## src/rtl/fir_root_ctrl.sv

```systemverilog
// Sequencer between the sample source and the FIR/ROOT datapath: one sample in flight,
// (FIRout, ROOTout) returned on a valid/ready port, double-buffered FIR coefficient bank.
module fir_root_ctrl #(
   parameter int unsigned FIR_LAT      = 2,
   parameter int unsigned ROOT_TIMEOUT = 64
) (
   input  logic       Clk,
   input  logic       Rst,
   input  logic       In_valid,
   output logic       In_ready,
   input  logic [7:0] In_data,
   input  logic       Cfg_we,
   input  logic [2:0] Cfg_addr,
   input  logic [7:0] Cfg_data,
   input  logic       Cfg_commit,
   output logic       Cfg_pending,
   output logic [7:0] B0,
   output logic [7:0] B1,
   output logic [7:0] B2,
   output logic [7:0] B3,
   output logic [7:0] B4,
   output logic [7:0] B5,
   output logic [7:0] B6,
   output logic       Fir_en,
   output logic [7:0] Fir_x,
   input  logic [7:0] Fir_y,
   output logic       Root_start,
   output logic [7:0] Root_x,
   input  logic       Root_done,
   input  logic [7:0] Root_c,
   output logic       Out_valid,
   input  logic       Out_ready,
   output logic [7:0] FIRout,
   output logic [7:0] ROOTout,
   output logic       Err_timeout
);

   localparam int unsigned DW    = 8;
   localparam int unsigned NCOEF = 7;
   localparam int unsigned CW    = 4;
   localparam int unsigned TW    = 8;

   typedef enum logic [1:0] {IDLE, FIR_WAIT, ROOT_RUN, OUT_HOLD} state_e;

   state_e                     state_q, state_d;
   logic                       in_ready_q, in_ready_d;
   logic                       pending_q, pending_d;
   logic [NCOEF-1:0][DW-1:0]   active_q, active_d;
   logic [NCOEF-1:0][DW-1:0]   shadow_q, shadow_d;
   logic                       fir_en_q, fir_en_d;
   logic [DW-1:0]              fir_x_q, fir_x_d;
   logic                       root_start_q, root_start_d;
   logic [DW-1:0]              root_x_q, root_x_d;
   logic [DW-1:0]              fir_out_q, fir_out_d;
   logic [DW-1:0]              root_out_q, root_out_d;
   logic                       out_valid_q, out_valid_d;
   logic                       err_q, err_d;
   logic [CW-1:0]              lat_q, lat_d;
   logic [TW-1:0]              tmo_q, tmo_d;

   logic accept_c, swap_c, fir_hit_c, done_c, tmo_c, release_c;

   assign accept_c  = (state_q == IDLE) && in_ready_q && In_valid;
   assign swap_c    = (state_q == IDLE) && pending_q;
   assign fir_hit_c = (state_q == FIR_WAIT) && (lat_q <= CW'(1));
   // Root_done is ignored while Root_start is still high; a late done wins over the timeout.
   assign done_c    = (state_q == ROOT_RUN) && !root_start_q && Root_done;
   assign tmo_c     = (state_q == ROOT_RUN) && !root_start_q && !Root_done &&
                      (tmo_q >= TW'(ROOT_TIMEOUT));
   assign release_c = (state_q == OUT_HOLD) && Out_ready;

   always_ff @(posedge Clk) begin
      if (Rst) begin
         state_q      <= IDLE;
         in_ready_q   <= 1'b0;
         pending_q    <= 1'b0;
         active_q     <= '0;
         shadow_q     <= '0;
         fir_en_q     <= 1'b0;
         fir_x_q      <= '0;
         root_start_q <= 1'b0;
         root_x_q     <= '0;
         fir_out_q    <= '0;
         root_out_q   <= '0;
         out_valid_q  <= 1'b0;
         err_q        <= 1'b0;
         lat_q        <= '0;
         tmo_q        <= '0;
      end else begin
         state_q      <= state_d;
         in_ready_q   <= in_ready_d;
         pending_q    <= pending_d;
         active_q     <= active_d;
         shadow_q     <= shadow_d;
         fir_en_q     <= fir_en_d;
         fir_x_q      <= fir_x_d;
         root_start_q <= root_start_d;
         root_x_q     <= root_x_d;
         fir_out_q    <= fir_out_d;
         root_out_q   <= root_out_d;
         out_valid_q  <= out_valid_d;
         err_q        <= err_d;
         lat_q        <= lat_d;
         tmo_q        <= tmo_d;
      end
   end

   always_comb begin
      state_d = state_q;
      unique case (state_q)
         IDLE:     if (accept_c)             state_d = FIR_WAIT;
         FIR_WAIT: if (fir_hit_c)            state_d = ROOT_RUN;
         ROOT_RUN: if (done_c || tmo_c)      state_d = OUT_HOLD;
         OUT_HOLD: if (release_c)            state_d = IDLE;
      endcase
   end

   always_comb begin
      active_d     = active_q;
      shadow_d     = shadow_q;
      fir_en_d     = 1'b0;
      fir_x_d      = fir_x_q;
      root_start_d = 1'b0;
      root_x_d     = root_x_q;
      fir_out_d    = fir_out_q;
      root_out_d   = root_out_q;
      out_valid_d  = out_valid_q;
      err_d        = err_q;
      lat_d        = lat_q;
      tmo_d        = tmo_q;

      // Address 7 matches no entry and is dropped.
      for (int unsigned i = 0; i < NCOEF; i++) begin
         if (Cfg_we && (Cfg_addr == 3'(i))) shadow_d[i] = Cfg_data;
      end
      // Swap copies the pre-write shadow; a commit in the swap cycle re-arms for the next swap.
      if (swap_c) active_d = shadow_q;
      pending_d = Cfg_commit || (pending_q && !swap_c);

      if (accept_c) begin
         fir_x_d  = In_data;
         fir_en_d = 1'b1;
         lat_d    = CW'(FIR_LAT);
      end

      if (state_q == FIR_WAIT) begin
         if (fir_hit_c) begin
            fir_out_d    = Fir_y;
            root_x_d     = Fir_y;
            root_start_d = 1'b1;
            tmo_d        = '0;
         end else if (lat_q != '0) begin
            lat_d = lat_q - CW'(1);
         end
      end

      if ((state_q == ROOT_RUN) && (tmo_q != '1)) tmo_d = tmo_q + TW'(1);
      if (done_c) begin
         root_out_d  = Root_c;
         out_valid_d = 1'b1;
      end
      if (tmo_c) begin
         root_out_d  = 8'hFF;
         err_d       = 1'b1;
         out_valid_d = 1'b1;
      end
      if (release_c) out_valid_d = 1'b0;

      in_ready_d = (state_d == IDLE) && !pending_d;
   end

   assign In_ready    = in_ready_q;
   assign Cfg_pending = pending_q;
   assign B0          = active_q[0];
   assign B1          = active_q[1];
   assign B2          = active_q[2];
   assign B3          = active_q[3];
   assign B4          = active_q[4];
   assign B5          = active_q[5];
   assign B6          = active_q[6];
   assign Fir_en      = fir_en_q;
   assign Fir_x       = fir_x_q;
   assign Root_start  = root_start_q;
   assign Root_x      = root_x_q;
   assign Out_valid   = out_valid_q;
   assign FIRout      = fir_out_q;
   assign ROOTout     = root_out_q;
   assign Err_timeout = err_q;

endmodule

```

## config.mk

```make
export PLATFORM = ihp-sg13g2
export DESIGN_NAME = fir_root_ctrl
export DESIGN_NICKNAME = d
export VERILOG_FILES = /design/src/rtl/fir_root_ctrl.sv
export SDC_FILE = /design/constraint.sdc
export NUM_CORES = 1
export LEC_CHECK = 0
export BUFFER_PORTS_ARGS = -buffer_cell sg13g2_buf_2
export CAP_MARGIN = 5
export CORE_MARGIN = 22
export CORE_UTILIZATION = 56
export CTS_CLUSTER_DIAMETER = 150
export DETAILED_ROUTE_END_ITERATION = 16
export GPL_TIMING_DRIVEN = 0
export PLACE_DENSITY = 0.82
export SYNTH_ARGS = -nofsm -noshare
export SYNTH_HDL_FRONTEND = slang
export SYNTH_SLANG_ARGS = --single-unit
export TNS_END_PERCENT = 50
```

## constraint.sdc

```tcl
create_clock -name Clk -period 1.35 [get_ports Clk]
set_clock_uncertainty 0.1 [all_clocks]
set_input_delay 0.135 -clock Clk [delete_from_list [all_inputs] [get_ports Clk]]
set_output_delay 0.135 -clock Clk [all_outputs]
set_load 0.01 [all_outputs]
```

==> flow_summary.yaml, run 1 <==
status:
  outcome: "finished with violations"
  violations: "fanout limit"
pwr:
  finalPower_mw: 12.16
  leakage_nw: 425.2
  p_per_area_nw_per_um2: 689.4
  ir_worst_vdd_uv: 16470
timing:
  setup_viol: 0
  tns_ns: 0
  period_needed_ns: 1.322
  tightest_slew_ns: 0.2895
  hold_violations: 0
  fin_hold_ws_ns: 0.02926
  rsz0062_at_grt: "yes"
  setup_ws_ns: 0.02841
  max_slew_margin: 0.8845
  period_share: 0.9790
  slew_violations: 0
  drv_fanout: 1
  fmax_mhz: 756.7
logic_synthesis:
  synth_top_area_cell: "dfrbpq_1"
  ys_ff_latch: 156
  synth_compound_area_frac: 0.1000
  synth_area_sq_um: 12660
  postSynthCellCount: 730
  synth_comb_area_leader: "simple AND/OR/NAND/NOR gates"
  synth.area.top_cells: "dfrbpq_1 (60%), nand2_1 (13%), a21oi_1 (8.6%)"
  synth-simple-area-share: 0.2122
  synth-xor-area-share: 0.001146
  yosysWarningCount: 1
  yosysSeqAreaShare: 0.6034
  synthDominantCellAreaShare: 0.6034
  ys_types: 32
  syn_area_per_cell_sq_um: 17.35
  synthMuxAreaShare: 0.02436
critical_path:
  cp_num_cells: 8
  crit_chain: "dlygate4sd3_1 > buf_2 > nor2_1 > nand3_1 > buf_2 > nand2_1 > a21oi_1 > dlygate4sd3_1"
  end_kind: "flip-flop"
  critPathLaunchType: "primary input"
  worstSetupPathType: "in -> reg"
  cpPeakStageDelay_ns: 0.38
  r2r_cells: 10
  cp_slowest_cell: "dlygate4sd3_1"
  critPathRequiredTime_ns: 1.50
  crit_family: "buffers and inverters"
  critPathArrivalTime_ns: 1.48
  crit_fanout: 8
  path_buf_inv: 4
global_route:
  antenna_found_initial: 0
  grtUsagemetal2: 0.2978
  groute.layer.metal4.usage: 0.001806
  grt_use_metal3: 0.1479
  grt_max_degree: 17
  grt.overflow.total: 0
  grt_util_all_layers: 0.1074
  grt_busiest_layer: "Metal2"
  grt_first_pass_wirelength_microns: 45140
  grt_pass1_vias: 6395
floorplanning:
  start_util: 0.5718
  ioPinCount: 136
  placementRows: 39
  chipWidth_microns: 194.4
  die_height_microns: 194.4
  dieArea_sq_um: 37790
  tap-cell-count: 0
  core-area_sq_um: 22150
drt:
  dr_total_vias: 6308
  drt-initial-drc-count: 411
  wl_metal3_microns: 11530
  wirelength_microns: 29350
  first_pass_iters: 5
  drc_errors: 0
  metal2_length_microns: 16500
  ant_nets: 0
  vias_per_cell: 5.495
  route.metal4.wl_microns: 1319
  drt-wirelength-per-cell_microns: 25.56
cells_and_area:
  diodes: 0
  nFillCells: 849
  area_growth_syn_to_layout_pct: 39.23
  layout.nets: 1188
  fin_area_sq_um: 17630
  finalNonFillerCells: 1148
  final_cell_mix: "nand2_1 (233), dfrbpq_1 (156), tiehi (156), buf_2 (147), a21oi_1 (119)"
  fin_util: 0.7961
  drive_gt1_frac: 0.2021
  layout_commonest_cell: "nand2_1"
clocking:
  cts_tree: "done"
  root_buffer: "buf_8"
  clock-sinks: 156
  path_clk_slew_ns: 0.03
  clock_latency_ns: 0.37
  clockBufferDepth: 3
  cts_max_level: 5
  cts_buffers: 49
place:
  port-buffer-count: 124
  dpl_cell_area_sq_um: 15150
  dp_hpwl_microns: 20340
  finalWeightedCongestion: 0.5661
  dpl_worst_slack_ns: -0.4206
  dp.cells: 1042
job:
  maxCapViolations: 0
min_path:
  hold_path_depth: 4
  min_path_type: "in -> reg"
cell usage after synthesis (all sizes together):
| cell type | number |
|---|---|
| nand4 | 5 |
| dfrbpq | 156 |
| nor4 | 2 |
| xnor2 | 1 |
| tiehi | 1 |
| or2 | 2 |
| a221oi | 1 |
| o21ai | 18 |
| nor2 | 32 |
| a21oi | 120 |
| and3 | 4 |
| and2 | 23 |
| nor3 | 8 |
| nand2b | 5 |
| nand3 | 15 |
| nor2b | 4 |
| inv | 11 |
| mux2 | 17 |
| nand3b | 2 |
| nand2 | 236 |
| buf | 65 |
| or4 | 2 |
cell families after synthesis:
| family | Yosys count |
|---|---|
| multiplexers | 17 |
| AND/OR/NAND/NOR | 340 |
| other | 1 |
| flip-flops | 156 |
| XOR/XNOR | 1 |
| AO/OA/AOI/OAI | 139 |
| buffers and inverters | 76 |
sequential cells by signal, summed over array words and instances (netlist names), 2 cells and up:
name      flops
B0            8
B1            8
B2            8
B3            8
B4            8
B5            8
B6            8
FIRout        8
Fir_x         8
ROOTout       8
lat_q         4
shadow_q     56
state_q       2
tmo_q         8
layer usage:
metal / vias to the layer above / share of wire
Metal5: - / 0
Metal4: 0 / 0.045
Metal3: 219 / 0.39
Metal2: 2904 / 0.56
Metal1: 3185 / -
layout make-up:
type                       count  area [sq um]  area share
buffer                        65         684.0     0.03879
clock buffer                  49          1504     0.08531
clock inverter                 4         21.77    0.001235
inverter                      11         59.88    0.003396
multi-input combinational    497          4289      0.2433
sequential                   156          7642      0.4334
tie                          156          1132     0.06421
timing repair buffer         210          2299      0.1304
worst paths after layout:
kind                                                start                         to  slack [ns]
worst min-delay path                                  Rst         B5[4]$_SDFFE_PP0P_        0.03
worst min register to register  shadow_q[16]$_SDFFE_PP0P_         B2[0]$_SDFFE_PP0P_        0.18
worst max register to register      state_q[1]$_SDFF_PP0_         B2[1]$_SDFFE_PP0P_        0.05
worst max-delay path                          Cfg_addr[0]  shadow_q[38]$_SDFFE_PP0P_        0.03
what timing repair did:
| action | 4_1_cts | 5_1_grt |
|---|---|---|
| pin swaps | 1 | 3 |
| resized for setup | 22 | 11 |
| hold buffers | 49 | 0 |
| endpoints found under the hold margin | 67 | 0 |
| setup buffers | 1 | 3 |
| endpoints found under the setup margin | 56 | 65 |
worst reg2reg max path: stages, from the launching register on:
cell and delay (ns):
dfrbpq_1 0.18, buf_4 0.09, buf_4 0.11, nor2_2 0.05
nand2_1 0.05, buf_4 0.10, buf_8 0.09, buf_4 0.10
buf_4 0.11, nand2_1 0.08, a21oi_1 0.11
power breakdown:
part	switching, mW	total, mW	internal, mW
clock	1.58	5.10	3.52
sequential	0.0316	6.41	6.37
combinational	0.362	0.648	0.286
Note: power is estimated with default switching activity, not from simulation.
==> run 2, diff against run 1 <==
--- a/config.mk
+++ b/config.mk
@@ -13,6 +13,7 @@
 export DETAILED_ROUTE_END_ITERATION = 16
 export GPL_TIMING_DRIVEN = 0
 export PLACE_DENSITY = 0.82
+export SETUP_SLACK_MARGIN = 0.15
 export SYNTH_ARGS = -nofsm -noshare
 export SYNTH_HDL_FRONTEND = slang
 export SYNTH_SLANG_ARGS = --single-unit
==> run 2 against run 1 <==
Effect of this change:
- the run still ends with fanout limit unresolved
- global-route usage rose by 0.061 points
- cell area rose by 2.9%
- via count rose by 5.2%
==> flow_summary.yaml, run 2 (same netlist as run 1, synthesis figures left out) <==
status:
  outcome: "finished with violations"
  violations: "fanout limit"
timing:
  drv_fanout: 1
  tightest_slew_ns: 0.2762
  fmax_mhz: 802.1
  max_slew_margin: 0.8899
  period_needed_ns: 1.247
  fin_hold_ws_ns: 0.01055
  setup_viol: 0
  hold_violations: 0
  rsz0062_at_grt: "yes"
  slew_violations: 0
  period_share: 0.9235
  setup_ws_ns: 0.1033
floorplanning:
  placementRows: 39
  tap-cell-count: 0
  ioPinCount: 136
  chipWidth_microns: 194.4
  core-area_sq_um: 22150
  dieArea_sq_um: 37790
  start_util: 0.5718
  die_height_microns: 194.4
place:
  dp.cells: 1042
  port-buffer-count: 124
  dpl_worst_slack_ns: -0.4206
  dp_hpwl_microns: 20340
  finalWeightedCongestion: 0.5661
drt:
  wirelength_microns: 31890
  drt-wirelength-per-cell_microns: 27.53
  vias_per_cell: 5.733
  first_pass_iters: 7
  dr_total_vias: 6639
  drt-initial-drc-count: 473
  drc_errors: 0
  ant_nets: 0
critical_path:
  crit_chain: "buf_8 > buf_16 > nand2b_2 > nor3_2 > buf_2 > buf_2 > nor2_1 > nor2_1"
  crit_fanout: 8
  critPathLaunchType: "flip-flop"
  cpPeakStageDelay_ns: 0.19
  critPathRequiredTime_ns: 1.47
  end_kind: "flip-flop"
  worstSetupPathType: "reg -> reg"
  cp_slowest_cell: "dfrbpq_2"
  critPathArrivalTime_ns: 1.36
clocking:
  cts_buffers: 49
  path_clk_slew_ns: 0.03
  clockBufferDepth: 3
  root_buffer: "buf_8"
  cts_tree: "done"
  clock-sinks: 156
  clock_latency_ns: 0.37
  cts_max_level: 5
cells_and_area:
  layout.nets: 1198
  regArea_sq_um: 7644
  multi_input_area_sq_um: 4442
  finalNonFillerCells: 1158
  nFillCells: 765
  largest_register_ffs: 56
  final_cell_mix: "nand2_1 (216), tiehi (156), dfrbpq_1 (155), buf_2 (138), a21oi_1 (108)"
  fin_util: 0.8193
  drive_gt1_frac: 0.2271
  diodes: 0
  area_growth_syn_to_layout_pct: 43.28
  layout_commonest_cell: "nand2_1"
  largest_register: "shadow_q"
global_route:
  grt_pass1_vias: 6467
  grt_util_all_layers: 0.1080
  antenna_found_initial: 0
  grt.overflow.total: 0
  grt_first_pass_wirelength_microns: 45430
  grt_max_degree: 17
pwr:
  leakage_nw: 415.7
  p_per_area_nw_per_um2: 677.3
  ir_worst_vdd_uv: 9603
  finalPower_mw: 12.29
min_path:
  min_path_type: "in -> reg"
job:
  maxCapViolations: 0
run 2: cell count changes in the layout (fill, tap and decap cells not counted), moves of 2 or more:
| cell | change |
|---|---|
| nand2_1 | -17 |
| nand2_2 | +17 |
| a21oi_1 | -11 |
| a21oi_2 | +11 |
| buf_1 | +10 |
| buf_2 | -9 |
| buf_16 | +6 |
| buf_4 | -5 |
| buf_8 | +5 |
| dlygate4sd3_1 | +4 |
| nor3_1 | -2 |
| nor3_2 | +2 |
run 2: final timing paths:
path | start | endpoint | slack, ns | depth (start not counted)
setup / recovery | state_q[1]$_SDFF_PP0_ | ROOTout[1]$_SDFFE_PP0P_ | 0.10 | 8
hold / removal | Cfg_data[6] | shadow_q[30]$_SDFFE_PP0P_ | 0.01 | 3
setup reg to reg | state_q[1]$_SDFF_PP0_ | ROOTout[1]$_SDFFE_PP0P_ | 0.10 | 8
hold reg to reg | shadow_q[16]$_SDFFE_PP0P_ | B2[0]$_SDFFE_PP0P_ | 0.18 | 2
run 2: layout make-up:
class | count | area share
Sequential cell | 156 | 0.4213
Multi-Input combinational cell | 497 | 0.2448
Timing Repair Buffer | 220 | 0.1443
Clock buffer | 49 | 0.08289
Tie cell | 156 | 0.06239
Buffer | 65 | 0.03990
Inverter | 11 | 0.003300
Clock inverter | 4 | 0.001200
run 2: metal layers:
metal | part of all wire | vias to the layer above | GRT usage | wire length [microns]
Metal3 | 0.38 | 344 | 0.1478 | 12030
Metal2 | 0.56 | 3087 | 0.3021 | 17730
Metal4 | 0.064 | 4 | 0.0003613 | 2056
Metal5 | 0.0021 | - | 0 | 66
Metal1 | - | 3204 | - | -
run 2: stage by stage:
stage          cell area, sq um  TNS [ns]
6_report                  18150         0
3_5_place_dp              15150    -13.42
5_1_grt                   18150         0
2_1_floorplan             13790         0
3_3_place_gp              14910         0
4_1_cts                   17780         0
run 2: what timing repair did:
action,4_1_cts,5_1_grt
setup endpoints to repair,78,73
hold endpoints to repair,66,5
hold buffers,51,1
resized for setup,45,44
setup buffers,4,7
pin swaps,3,9
run 2: critical path, delay by kind of cell, from the launching register on:
kind                   cells  cell delay [ns]
AND/OR/NAND/NOR            4             0.42
flip-flops                 1             0.19
buffers and inverters      4             0.39
run 2: power by group:
part / internal [mW] / switching [mW] / total [mW]
Combinational: 0.348 / 0.399 / 0.747
Clock: 3.52 / 1.61 / 5.13
Sequential: 6.37 / 0.0349 / 6.41
Total: 10.2 / 2.05 / 12.3
